### config.mk
export PLATFORM = asap7
export DESIGN_NAME = spi_receiver
export DESIGN_NICKNAME = d
export VERILOG_FILES = /design/src/rtl/tiny_shader_pkg.sv /design/src/rtl/synchronizer.sv /design/src/rtl/spi_receiver.sv
export SDC_FILE = /design/constraint.sdc
export NUM_CORES = 1
export LEC_CHECK = 0
export ABC_CLOCK_PERIOD_IN_PS = 600
export BUFFER_PORTS_ARGS = -buffer_cell BUFx2_ASAP7_75t_R
export CAP_MARGIN = 10
export CORE_ASPECT_RATIO = 0.9
export CORE_UTILIZATION = 45
export CORNER = BC
export CTS_CLUSTER_DIAMETER = 30
export DETAILED_ROUTE_END_ITERATION = 7
export PLACE_DENSITY = 0.74
export SLEW_MARGIN = 40
export SYNTH_ARGS = -nofsm -noshare
export SYNTH_HDL_FRONTEND = slang
export SYNTH_SLANG_ARGS = --single-unit
### constraint.sdc
# times in ps, capacitances in fF
create_clock -name clk_i -period 600 [get_ports clk_i]
set_clock_uncertainty 10 [all_clocks]
set_input_delay 30 -clock clk_i [delete_from_list [all_inputs] [get_ports clk_i]]
set_output_delay 30 -clock clk_i [all_outputs]
set_load 0.5 [all_outputs]
### src/rtl/tiny_shader_pkg.sv
// Shared definitions for the tiny shader host interface: SPI command bytes
// and the command FSM state encoding.
package tiny_shader_pkg;

  localparam logic [7:0] CMD_WRITE_MEM = 8'h00;
  localparam logic [7:0] CMD_WRITE_REG = 8'h01;

  typedef enum logic [2:0] {
    IDLE   = 3'd0,
    CMD    = 3'd1,
    MEM    = 3'd2,
    RADDR  = 3'd3,
    RDATA  = 3'd4,
    IGNORE = 3'd5
  } spi_state_t;

endpackage

### src/rtl/synchronizer.sv
// Two-flop synchronizer for asynchronous inputs. RST_VAL lets each bit come
// out of reset at its idle level (e.g. an active-low chip select resets high).
module synchronizer #(
  parameter int               WIDTH   = 1,
  parameter logic [WIDTH-1:0] RST_VAL = '0
) (
  input  logic             clk_i,
  input  logic             rst_ni,
  input  logic [WIDTH-1:0] d_i,
  output logic [WIDTH-1:0] q_o
);

  logic [WIDTH-1:0] ff1_q;
  logic [WIDTH-1:0] ff2_q;

  // Two back-to-back flops give metastability time to resolve.
  always_ff @(posedge clk_i or negedge rst_ni) begin
    if (!rst_ni) begin
      ff1_q <= RST_VAL;
      ff2_q <= RST_VAL;
    end else begin
      ff1_q <= d_i;
      ff2_q <= ff1_q;
    end
  end

  assign q_o = ff2_q;

endmodule

### src/rtl/spi_receiver.sv
// SPI mode-1 responder: oversamples SCLK/MOSI/CS in the clk_i domain,
// assembles MSB-first bytes and decodes them into single-cycle write strobes
// for shader memory and parameter registers.
//
// Strobe semantics: mem_we_o / reg_we_o are one-cycle pulses with no
// back-pressure; the matching addr/wdata outputs are valid in the strobe cycle
// and hold their last value otherwise.
module spi_receiver
  import tiny_shader_pkg::*;
#(
  parameter int MEM_DEPTH = 8,
  parameter int REG_COUNT = 4
) (
  input  logic                         clk_i,
  input  logic                         rst_ni,
  input  logic                         spi_sclk_i,
  input  logic                         spi_mosi_i,
  input  logic                         spi_cs_ni,
  output logic                         mem_we_o,
  output logic [$clog2(MEM_DEPTH)-1:0] mem_addr_o,
  output logic [7:0]                   mem_wdata_o,
  output logic                         reg_we_o,
  output logic [$clog2(REG_COUNT)-1:0] reg_addr_o,
  output logic [7:0]                   reg_wdata_o,
  output logic                         busy_o
);

  localparam int MAW = $clog2(MEM_DEPTH);
  localparam int RAW = $clog2(REG_COUNT);

  // ---------------------------------------------------------------------------
  // Input synchronization and falling-edge detection
  // ---------------------------------------------------------------------------
  logic sclk_s, mosi_s, cs_s;
  logic sclk_q;
  logic sample_edge;

  synchronizer #(
    .WIDTH  (3),
    .RST_VAL(3'b100)
  ) u_sync (
    .clk_i (clk_i),
    .rst_ni(rst_ni),
    .d_i   ({spi_cs_ni, spi_mosi_i, spi_sclk_i}),
    .q_o   ({cs_s, mosi_s, sclk_s})
  );

  // History flop on synced SCLK for edge detection.
  always_ff @(posedge clk_i or negedge rst_ni) begin
    if (!rst_ni) sclk_q <= 1'b0;
    else         sclk_q <= sclk_s;
  end

  assign sample_edge = sclk_q & ~sclk_s;

  // ---------------------------------------------------------------------------
  // Byte assembly: 7 stored bits plus the bit arriving on the 8th edge
  // ---------------------------------------------------------------------------
  logic [6:0] shift_q;
  logic [2:0] bit_cnt_q;
  logic       byte_valid_q;
  logic [7:0] byte_q;

  // Shift on sample edges while selected; CS high discards any partial byte
  // and takes priority over a coincident sample edge.
  always_ff @(posedge clk_i or negedge rst_ni) begin
    if (!rst_ni) begin
      shift_q      <= '0;
      bit_cnt_q    <= '0;
      byte_valid_q <= 1'b0;
      byte_q       <= '0;
    end else if (cs_s) begin
      shift_q      <= '0;
      bit_cnt_q    <= '0;
      byte_valid_q <= 1'b0;
    end else if (sample_edge) begin
      shift_q      <= {shift_q[5:0], mosi_s};
      bit_cnt_q    <= bit_cnt_q + 3'd1;
      byte_valid_q <= (bit_cnt_q == 3'd7);
      if (bit_cnt_q == 3'd7) byte_q <= {shift_q, mosi_s};
    end else begin
      byte_valid_q <= 1'b0;
    end
  end

  // ---------------------------------------------------------------------------
  // Command FSM with registered outputs
  // ---------------------------------------------------------------------------
  spi_state_t         state_q, state_d;
  logic [MAW-1:0]     mem_ptr_q, mem_ptr_d;
  logic [RAW-1:0]     reg_ptr_q, reg_ptr_d;
  logic               mem_we_d, reg_we_d;
  logic [MAW-1:0]     mem_addr_d;
  logic [RAW-1:0]     reg_addr_d;
  logic [7:0]         mem_wdata_d, reg_wdata_d;

  // State, pointers and output registers.
  always_ff @(posedge clk_i or negedge rst_ni) begin
    if (!rst_ni) begin
      state_q     <= IDLE;
      mem_ptr_q   <= '0;
      reg_ptr_q   <= '0;
      mem_we_o    <= 1'b0;
      mem_addr_o  <= '0;
      mem_wdata_o <= '0;
      reg_we_o    <= 1'b0;
      reg_addr_o  <= '0;
      reg_wdata_o <= '0;
    end else begin
      state_q     <= state_d;
      mem_ptr_q   <= mem_ptr_d;
      reg_ptr_q   <= reg_ptr_d;
      mem_we_o    <= mem_we_d;
      mem_addr_o  <= mem_addr_d;
      mem_wdata_o <= mem_wdata_d;
      reg_we_o    <= reg_we_d;
      reg_addr_o  <= reg_addr_d;
      reg_wdata_o <= reg_wdata_d;
    end
  end

  // Next-state decode: one action per assembled byte; CS high forces IDLE.
  always_comb begin
    state_d     = state_q;
    mem_ptr_d   = mem_ptr_q;
    reg_ptr_d   = reg_ptr_q;
    mem_we_d    = 1'b0;
    mem_addr_d  = mem_addr_o;
    mem_wdata_d = mem_wdata_o;
    reg_we_d    = 1'b0;
    reg_addr_d  = reg_addr_o;
    reg_wdata_d = reg_wdata_o;

    if (cs_s) begin
      state_d = IDLE;
    end else begin
      unique case (state_q)
        IDLE: state_d = CMD;
        CMD: begin
          if (byte_valid_q) begin
            case (byte_q)
              CMD_WRITE_MEM: begin
                state_d   = MEM;
                mem_ptr_d = '0;
              end
              CMD_WRITE_REG: state_d = RADDR;
              default:       state_d = IGNORE;
            endcase
          end
        end
        MEM: begin
          if (byte_valid_q) begin
            mem_we_d    = 1'b1;
            mem_addr_d  = mem_ptr_q;
            mem_wdata_d = byte_q;
            // No wrap: the last slot ends the burst.
            if (mem_ptr_q == MAW'(MEM_DEPTH - 1)) state_d = IGNORE;
            else                                   mem_ptr_d = mem_ptr_q + 1'b1;
          end
        end
        RADDR: begin
          if (byte_valid_q) begin
            if (int'(byte_q) < REG_COUNT) begin
              reg_ptr_d = byte_q[RAW-1:0];
              state_d   = RDATA;
            end else begin
              state_d = IGNORE;
            end
          end
        end
        RDATA: begin
          if (byte_valid_q) begin
            reg_we_d    = 1'b1;
            reg_addr_d  = reg_ptr_q;
            reg_wdata_d = byte_q;
            if (reg_ptr_q == RAW'(REG_COUNT - 1)) state_d = IGNORE;
            else                                   reg_ptr_d = reg_ptr_q + 1'b1;
          end
        end
        IGNORE: state_d = IGNORE;
        default: state_d = IDLE;
      endcase
    end
  end

  assign busy_o = (state_q != IDLE) & ~cs_s;

endmodule

Word level (Yosys, flattened, before mapping)
Index checks and enable logic that the tools add are counted.
Operators by class
  $add $sub $neg: 3
  $lt $le $gt $ge: 1
  equality and inequality tests: 23
  mux-type cells: 31
  bitwise logic cells: 4
  reductions and logical operators: 12
Operator list (number)
  3-bit two-way mux: 13
  3-bit by 2-bit inequality test with 1-bit output, second input constant: 6
  3-bit case mux with 6 select lines: 1
  6-bit AND reduction: 3
  2-bit inequality test, second input constant: 8
  7-bit two-way mux: 2
  3-bit == test, second input constant: 4
  3-bit case mux with 2 select lines: 2
  3-bit AND reduction: 3
  8-bit by 1-bit == test with 1-bit output, second input constant: 1
  8-bit logical NOT: 1
  8-bit by 3-bit < comparator with 1-bit output, second input constant: 1
  1-bit two-way mux: 8
  2-bit two-way mux: 4
  3-bit by 1-bit adder with 3-bit output, second input constant: 2
  3-bit by 2-bit == test with 1-bit output, second input constant: 2
  2-bit nonzero test: 3
  2-bit case mux with 2 select lines: 1
  3-bit by 1-bit == test with 1-bit output, second input constant: 1
  3-bit logical NOT: 1
  3-bit nonzero test: 1
  2-bit by 1-bit adder with 2-bit output, second input constant: 1
  1-bit bitwise AND: 2
  2-bit == test, second input constant: 1
  1-bit inverter: 2
Word-level totals
  flip-flop bits (word level): 57
  output and inout port bits: 24
  word-level logic and storage cells: 90

Logic depth before layout (Yosys ltp)
Gate-level depths: netlist (run 1).
  depth in word-level cells: 5
  depth in mapped cells: 9

Hierarchy
A second synthesis (run 1) with hierarchy kept.
Unflattened totals
  cells, all modules: 252
  area, all modules: 38.477 um^2
Modules (own cells, without submodules)
  spi_receiver: times used 1, cells an instance 239, area an instance 35.721 um^2, seq. area each 19.333 um^2
  synchronizer: times used 1, cells an instance 13, area an instance 2.756 um^2, seq. area each 2.274 um^2

Least setup slack after synthesis (run 1)
OpenSTA, ideal clock, no wires.
  kind: register -> register
  start point: reg state_q[1]
  end point: reg mem_wdata_o[6]
  library setup time: 14.6 ps
  arrival: 178.7 ps
  required time: 575.4 ps
  path slack: 396.7 ps
  cell stages (with the launch flop): 9
  path buffers: 2
  period minus slack after synthesis: 203.3 ps
  path through: DFFASRHQNx1 > INVx2 > AND3x1 > BUFx3 > NAND2x2 > INVx2 > BUFx4f > NAND2x1 > OA21x2
Between the ends
  longest elaborated chain between the ends: 2
Ends and longest elaborated chain
  from (decl): RTL line spi_receiver.sv:89  | spi_state_t state_q, state_d;
  from (signal assigned): RTL line spi_receiver.sv:110  | state_q <= state_d;
  3-bit by 2-bit == test with 1-bit output: RTL line spi_receiver.sv:137  | unique case (state_q)
  3-bit AND reduction (no line)
  to (signal assigned): RTL line spi_receiver.sv:115  | mem_wdata_o <= mem_wdata_d;
  to (decl): RTL line spi_receiver.sv:21  | output logic [7:0] mem_wdata_o,
No other way between the ends.
A chain may end at the register's enable or synchronous reset.

Final worst setup path (run 1)
  start point: reg u_sync.ff2_q[2], in the netlist u_sync.q_o[2]
  end point: reg reg_wdata_o[5]
Between the ends
  longest elaborated chain between the ends: 2
Ends and longest elaborated chain
  from (decl): RTL line synchronizer.sv:14  | logic [WIDTH-1:0] ff2_q;
  from (signal assigned): RTL line synchronizer.sv:23  | ff2_q <= ff1_q;
  1-bit inverter (no line)
  3-bit AND reduction (no line)
  to (signal assigned): RTL line spi_receiver.sv:118  | reg_wdata_o <= reg_wdata_d;
  to (decl): RTL line spi_receiver.sv:24  | output logic [7:0] reg_wdata_o,
No other way between the ends.

==> impl_metrics.ini, run 1 <==
[floorplanning]
fp.dieH_um = 10.8
dieArea_um2 = 128
ios = 29
start_util_pct = 46.2
die_width_um = 11.8
std_cell_rows = 32
core_um2 = 84.4

[synth]
synth_area_leader_cell = DFFASRHQNx1
synthCells = 250
ys_seq_area_share_pct = 55.4
synth_seq_cells = 57
synthTopCellsByArea = DFFASRHQNx1 (55%), NAND2x1 (6.7%), OA21x2 (6.3%)
yosysWarnings = 1
synth.top_cell.area_share_pct = 55.4
synth_area_um2 = 39.0
ys_types = 33
postSynthAreaPerCell_um2 = 0.156

[place]
io_buffers = 28
dpl.hpwl_um = 441
placedCellCount = 388
routabilityCongestion = 0.557

[clock_tree]
clock_path_buffers = 2
cts_htree_levels = 3
postCtsSetupRepairBufs = 0
insertion_delay_ps = 46
tritoncts = done
clkSlewWorstSetupHoldPaths_ps = 23
cts.sinks = 57
ctsResizeCount = 0
numCtsBuffers = 9
clock-root-buffer = BUFx2

[routing]
via_count = 2419
dr.pass1.iters = 3
wl_per_cell_um = 1.47
finalWirelength_um = 613
via_per_inst = 5.79
remaining_drc_errors = 0
drtAntennaViolNets = 0
drt_iter0_drc = 63

[run]
maxCapViolations = 0

[pwr]
ir_worst_vdd_v = 0.00198
leakage_nw = 23.7
powerDensity_nw_per_um2 = 5930

[critical_path]
cp_slowest_cell = DFFASRHQNx1
cp_data_arrival_time_ps = 287
rr_startpoint = u_sync.q_o[2]
max_stage_delay_ps = 69
crit_buf_inv = 2
crit_top_cell = NAND2x1
path_cells = INVx1, NOR2x1, NAND2x1, INVx3, NAND2x1, OA21x2
cp_max_fo = 15
start_kind = register
reg2reg_depth = 6
crit_family = simple AND/OR/NAND/NOR gates
required_ps = 623
r2r_slack_ps = 336
cp-end-kind = register
r2r_end = reg_wdata_o[5]
worst-setup-path-type = reg2reg

[layout]
drive_above_1_share_pct = 32.8
syn2layout_area_growth_pct = 20.6
layout.cells.non_filler = 418
antenna_cells = 0
fillerInstances = 459
final_nets = 354

[global_routing]
track_usage_pct = 6.11
grt_max_degree = 58
grt_pass1_vias = 2222
grt_pass1_wl_um = 1010
grt_overflow_total = 0

[sta]
hold_viol = 0
finalSetupTns_ps = 0
final_max_slew_viol_count = 0
rsz0062_at_grt = false
fmax_ghz = 3.79
period_minus_slack_ps = 264
tightest_slew_ps = 88.3
setup_viol = 0
period_share_pct = 44.0
slew-limit-headroom_pct = 72.4

[status]
outcome = completed

[worst_hold_path]
worstHoldPathType = in2async
layer usage:
metal  up-vias  global-route usage (%)  wire (µm)
M1         939                       -          -
M2        1334                    13.1        235
M3         123                    12.0        300
M4          23                    3.01         63
M5           0                    2.00         14
M6           0                       0          0
M7           -                       0          0
sequential cells by signal, summed over array words and instances (netlist names):
register,count
mem_wdata_o,8
sclk_q,1
mem_we_o,1
byte_valid_q,1
u_sync.q_o,3
mem_addr_o,3
mem_ptr_q,3
reg_we_o,1
state_q,3
reg_addr_o,2
reg_wdata_o,8
shift_q,7
u_sync.ff1_q,3
byte_q,8
bit_cnt_q,3
reg_ptr_q,2
cells by family (layout without fill, tap and decap cells):
group | count (synthesis) | count (layout) | synth area share [%]
flops | 57 | 57 | 55.4
simple gates | 68 | 68 | 16.9
xor+xnor | 3 | 3 | 1.27
other cells | 1 | 57 | 0.112
buf+inv | 58 | 106 | 8.82
compound gates | 63 | 63 | 17.5
what timing repair did:
action / CTS / global route
endpoints found under the hold margin: 3 / 13
hold buffers: 9 / 3
endpoints found under the setup margin: 0 / 0
cell usage in the layout (no fill, tap or decap), drive strengths merged:
cell type | synthesis | routed
NOR2 | 2 | 2
OAI22 | 2 | 2
AND5 | 1 | 1
BUF | 10 | 54
NAND2 | 32 | 32
OA21 | 24 | 24
DFFASRHQN | 57 | 57
AND3 | 9 | 9
AOI22 | 1 | 1
XNOR2 | 3 | 3
OR3 | 6 | 6
INV | 48 | 52
TIEHI | 1 | 57
AND2 | 13 | 13
OR2 | 1 | 1
AO221 | 2 | 2
OAI21 | 5 | 5
AO21 | 11 | 11
AOI21 | 9 | 9
OA211 | 9 | 9
OR5 | 1 | 1
AND4 | 3 | 3
layout make-up:
type	count	area [µm²]	share of cell area, %
clock inverter	4	0.321	0.682
multi-input combinational	134	13.9	29.6
tie	57	2.49	5.30
clock buffer	12	1.08	2.29
sequential	57	21.6	46.0
timing repair buffer	42	3.50	7.44
inverter	48	2.25	4.78
tap	64	1.87	3.97
worst max-delay path by stage:
stage                       start  slack (ps)              to  cells past startpoint
floorplan              state_q[1]         397  mem_wdata_o[6]                      8
global placement    u_sync.q_o[2]         349  reg_wdata_o[5]                      6
detailed placement  u_sync.q_o[2]         342  reg_wdata_o[4]                      6
CTS                 u_sync.q_o[2]         338  reg_wdata_o[5]                      6
global route        u_sync.q_o[2]         326  reg_wdata_o[5]                      6
finish              u_sync.q_o[2]         336  reg_wdata_o[5]                      6
cells in the mapped netlist, drive strengths merged:
library cell and instances:
AO21 11, AO221 2, OA21 24, OAI22 2
NOR2 2, OR5 1, OAI21 5, TIEHI 1
AOI21 9, AND3 9, OR2 1, BUF 10
INV 48, AND5 1, DFFASRHQN 57, NAND2 32
AND4 3, AND2 13, XNOR2 3, OR3 6
AOI22 1, OA211 9
metrics by stage:
stage	total power [mW]	area, µm²	hold WS, ps	util (%)	setup slack, ps
after floorplan	0.175	41.5	-5.79	-	397
after global placement	0.180	44.2	20.9	52.3	349
after detailed placement	0.181	44.2	21.1	52.3	342
after CTS	0.277	46.2	4.67	54.7	338
after global routing	0.288	47.0	1.75	55.7	326
final	0.279	47.0	4.04	55.7	336
tightest hold or removal path, delay by kind of cell:
kind                   cells  cell delay, ps
buffers and inverters      4              53
power breakdown:
group / leakage [nW] / switching, mW / internal, mW
registers: 5.87 / 0.0111 / 0.0928
logic: 16.9 / 0.0430 / 0.0356
clock network: 0.968 / 0.0558 / 0.0406
Note: power is estimated with default switching activity, not from simulation.
==> run 2, diff against run 1 <==
ABC_CLOCK_PERIOD_IN_PS = 230   (was 600)
PLACE_DENSITY = 0.77   (was 0.74)
clock period = 230 ps   (was 600 ps; I/O delays follow)
==> impl_metrics.ini, run 2 (synthesis gave the netlist of run 1 again) <==
[routing]
via_count = 2521
finalWirelength_um = 618
dr.pass1.iters = 3
drtAntennaViolNets = 0
remaining_drc_errors = 0
drt_iter0_drc = 70
via_per_inst = 5.85
wl_per_cell_um = 1.43

[clock_tree]
ctsHoldBuffers = 18
numCtsBuffers = 9
cts.sinks = 57
tritoncts = done
insertion_delay_ps = 45
cts_htree_levels = 3
postCtsSetupRepairBufs = 0
clock_path_buffers = 2
clock-root-buffer = BUFx2
clkSlewWorstSetupHoldPaths_ps = 19
ctsResizeCount = 0

[critical_path]
cp_max_fo = 8
required_ps = 252
cp-end-kind = register
start_kind = register
worst-setup-path-type = reg2reg
cp_data_arrival_time_ps = 227

[pwr]
seqPwrFrac_pct = 33.3
p_comb_share_pct = 29.2
p_int_mw = 0.504
leakage_nw = 25.0
ir_worst_vdd_v = 0.00435
power.switching_mw = 0.273
swShare_pct = 35.2
pwr-share-clk_pct = 37.5
powerDensity_nw_per_um2 = 16200
finalPower_mw = 0.777

[global_routing]
track_usage_pct = 6.27
use_m4_pct = 2.41
use_m2_pct = 13.9
grt-busiest-layer = M2
grt_pass1_vias = 2314
grt_max_degree = 33
use_m3_pct = 12.1
grt_pass1_wl_um = 1030
grt_overflow_total = 0

[sta]
finalSetupTns_ps = 0
whs_ps = 2.35
period_minus_slack_ps = 205
period_share_pct = 89.3
final_max_slew_viol_count = 0
tightest_slew_ps = 107
setup_viol = 0
rsz0062_at_grt = false
slew-limit-headroom_pct = 66.4
fmax_ghz = 4.87
hold_viol = 0

[floorplanning]
fp.dieH_um = 10.8
std_cell_rows = 32
core_um2 = 84.4
die_width_um = 11.8
dieArea_um2 = 128
start_util_pct = 46.2
ios = 29

[layout]
final_nets = 369
stdcell_area_um2 = 48.1
fin_util_pct = 56.9
fillerInstances = 444
largestRegisters = byte_q: 8 flops, mem_wdata_o: 8 flops, reg_wdata_o: 8 flops
antenna_cells = 0
regArea_um2 = 21.6
multi_input_area_um2 = 13.9
drive_above_1_share_pct = 35.1
final_cell_mix = DFFASRHQNx1 (57), TIEHIx1 (57), BUFx2 (56)
syn2layout_area_growth_pct = 23.3

[place]
dpl_cell_area_um2 = 45.1
routabilityCongestion = 0.566
dpl.hpwl_um = 456
io_buffers = 28

[worst_hold_path]
worstHoldPathType = in2reg

[run]
maxCapViolations = 0

[status]
outcome = completed
## run 2: cell count changes in the layout (fill, tap and decap cells not counted)
cell     change
BUFx6f       +1
BUFx16f      -1
BUFx12f      -1
INVx3        -1
INVx4        -2
BUFx8        -1
BUFx12       +3
BUFx2        +6
BUFx3        +9
## run 2: cell type report
cell class | instances | area share (%)
clock buffers | 13 | 3.18
clock inverters | 1 | 0.152
inverters | 48 | 4.67
multi-input cells | 134 | 28.9
flip-flops and latches | 57 | 44.9
well taps | 64 | 3.88
tie cells | 57 | 5.18
repair buffers | 57 | 9.07
## run 2: path summary, 6_finish.rpt
kind,startpoint,endpoint,slack (ps),depth (start not counted)
worst max-delay path,state_q[1],state_q[1],25,5
worst min-delay path,spi_mosi_i,u_sync.ff1_q[1],2,5
worst min register to register,u_sync.ff1_q[1],u_sync.q_o[1],21,1
min in group asynchronous,rst_ni,mem_wdata_o[7],11,6
worst max register to register,state_q[1],state_q[1],25,5
max in group asynchronous,rst_ni,state_q[2],147,6
## run 2: critical path, cell delays in order, from the launching register on
cell and delay [ps]:
DFFASRHQNx1 60, AND2x4 24, AND2x4 18, AO221x2 33
OR5x1 36, AOI21x1 10
## run 2: through the flow
| stage | cells | setup WS (ps) |
|---|---|---|
| floorplan | 306 | 26.7 |
| global placement | 398 | 32.0 |
| detailed placement | 398 | 28.5 |
| CTS | 430 | 26.6 |
| global route | 431 | 20.6 |
| finish | 431 | 24.5 |
## run 2: power groups by stage
stage                     Combinational, mW  Sequential [mW]  Clock [mW]
final                                 0.227            0.258       0.292
after global routing                  0.238            0.260       0.305
after CTS                             0.225            0.259       0.293
after detailed placement              0.217            0.266           0
after global placement                0.214            0.265           0
after floorplan                       0.194            0.262           0
## run 2: per-layer routing
layer  up-vias  routed length [µm]  part of all wire (%)
M7           -                   0                     0
M6           0                   0                     0
M5           0                  21                   3.4
M4          23                  71                    11
M3         159                 300                    49
M2        1372                 224                    36
M1         967                   -                     -
==> run 3, diff against run 2 <==
CORE_UTILIZATION = 53   (was 45)
CTS_CLUSTER_DIAMETER = unset   (was 30)
PLACE_DENSITY = 0.86   (was 0.77)
==> impl_metrics.ini, run 3 (synthesis gave the netlist of run 1 again) <==
[critical_path]
path_cells = AND2x4, AND2x4, AO221x2, OR5x1, AOI21x1
start_kind = register
crit_top_cell = AND2x4
cp_data_arrival_time_ps = 228
worst-setup-path-type = reg2reg
cp-end-kind = register
cp_slowest_cell = DFFASRHQNx1
required_ps = 254
cp_max_fo = 8
max_stage_delay_ps = 63

[sta]
final_max_slew_viol_count = 0
tightest_slew_ps = 109
worst_slack_ps = 25.4
rsz0062_at_grt = false
fmax_ghz = 4.89
period_share_pct = 89.0
setup_viol = 0
slew-limit-headroom_pct = 65.8
finalSetupTns_ps = 0
period_minus_slack_ps = 205
hold_viol = 0

[floorplanning]
start_util_pct = 55.6
fp.dieH_um = 10.1
die_width_um = 11.0
ios = 29
core_um2 = 70.2
std_cell_rows = 29
dieArea_um2 = 112

[routing]
via_per_inst = 5.89
dr.pass1.iters = 4
wl_per_cell_um = 1.41
dr_wl_m4_um = 67
finalWirelength_um = 603
drt_iter0_drc = 76
remaining_drc_errors = 0
maxUsedRoutingLayer = M5
wl_m3_um = 303
drtAntennaViolNets = 0
m2_length_um = 218
via_count = 2528

[clock_tree]
clock_path_buffers = 2
cts.sinks = 57
insertion_delay_ps = 45
clkSlewWorstSetupHoldPaths_ps = 25
clock-root-buffer = BUFx2
postCtsSetupRepairBufs = 0
cts_htree_levels = 3
tritoncts = done
numCtsBuffers = 9

[status]
outcome = completed

[global_routing]
grt_pass1_wl_um = 1050
track_usage_pct = 7.20
grt_max_degree = 33
grt_overflow_total = 0
grt_pass1_vias = 2378

[layout]
antenna_cells = 0
final_nets = 371
layout.cells.non_filler = 429
drive_above_1_share_pct = 35.8
largestRegisters = byte_q: 8 flops, mem_wdata_o: 8 flops, reg_wdata_o: 8 flops
syn2layout_area_growth_pct = 23.1
final_cell_mix = DFFASRHQNx1 (57), TIEHIx1 (57), BUFx2 (57)
fillerInstances = 343

[worst_hold_path]
worstHoldPathType = in2reg

[place]
io_buffers = 28
place_ws_ps = 28.3
routabilityCongestion = 0.567
placedCellCount = 393
dpl.hpwl_um = 443

[pwr]
ir_worst_vdd_v = 0.00534
powerDensity_nw_per_um2 = 15900
finalPower_mw = 0.762
leakage_nw = 25.1

[run]
maxCapViolations = 0
==> run 3: cell count changes in the layout (fill, tap and decap cells not counted) <==
cell	before	now
INVx4	1	4
BUFx12	3	2
BUFx2	56	57
BUFx3	9	10
BUFx8	1	0
INVx5	0	1
==> run 3: worst max-delay path, delay by kind of cell (launching register included) <==
| kind | cells | cell delay (ps) |
|---|---|---|
| simple gates | 3 | 78 |
| flops | 1 | 63 |
| compound gates | 2 | 42 |
==> run 3: metrics by stage <==
| stage | utilization [%] | cell area, µm² | hold WS (ps) |
|---|---|---|---|
| final | 68.4 | 48.0 | 1.84 |
| after global routing | 68.4 | 48.0 | 0.121 |
| after CTS | 68.2 | 47.9 | 0.139 |
| after detailed placement | 64.1 | 45.0 | 2.62 |
| after global placement | 64.1 | 45.0 | 2.55 |
| after floorplan | - | 41.5 | -24.3 |
==> run 3: final timing paths <==
check / from / end / slack [ps] / cells past startpoint
max: state_q[1] / state_q[1] / 25 / 5
min reg2reg: u_sync.ff1_q[1] / u_sync.q_o[1] / 19 / 1
max reg2reg: state_q[1] / state_q[1] / 25 / 5
min: spi_cs_ni / u_sync.ff1_q[2] / 2 / 5
max in group asynchronous: rst_ni / shift_q[1] / 146 / 6
min in group asynchronous: rst_ni / mem_wdata_o[7] / 9 / 6
==> run 3: cell type report <==
type,count,area (µm²),area share (%)
flip-flops and latches,57,21.6,45.0
multi-input cells,134,13.9,29.0
repair buffers,59,4.52,9.41
tie cells,57,2.49,5.19
inverters,48,2.25,4.68
well taps,58,1.69,3.52
clock buffers,11,1.12,2.34
clock inverters,5,0.437,0.911
==> run 3: what timing repair did <==
item	4_1_cts	5_1_grt
hold buffers	18	2
endpoints found under the hold margin	37	2
gates resized for setup	0	0
==> run 3: power breakdown <==
group          internal [mW]  switching, mW  leakage, nW  total [mW]
registers              0.242         0.0171         5.87       0.259
logic                  0.101          0.125         18.1       0.226
clock network          0.124          0.152         1.17       0.277
==> run 3: layer usage <==
layer	up-vias	global-route usage [%]
M7	-	0
M4	21	2.19
M2	1388	16.5
M1	973	-
M6	0	0
M5	0	2.00
M3	146	14.6
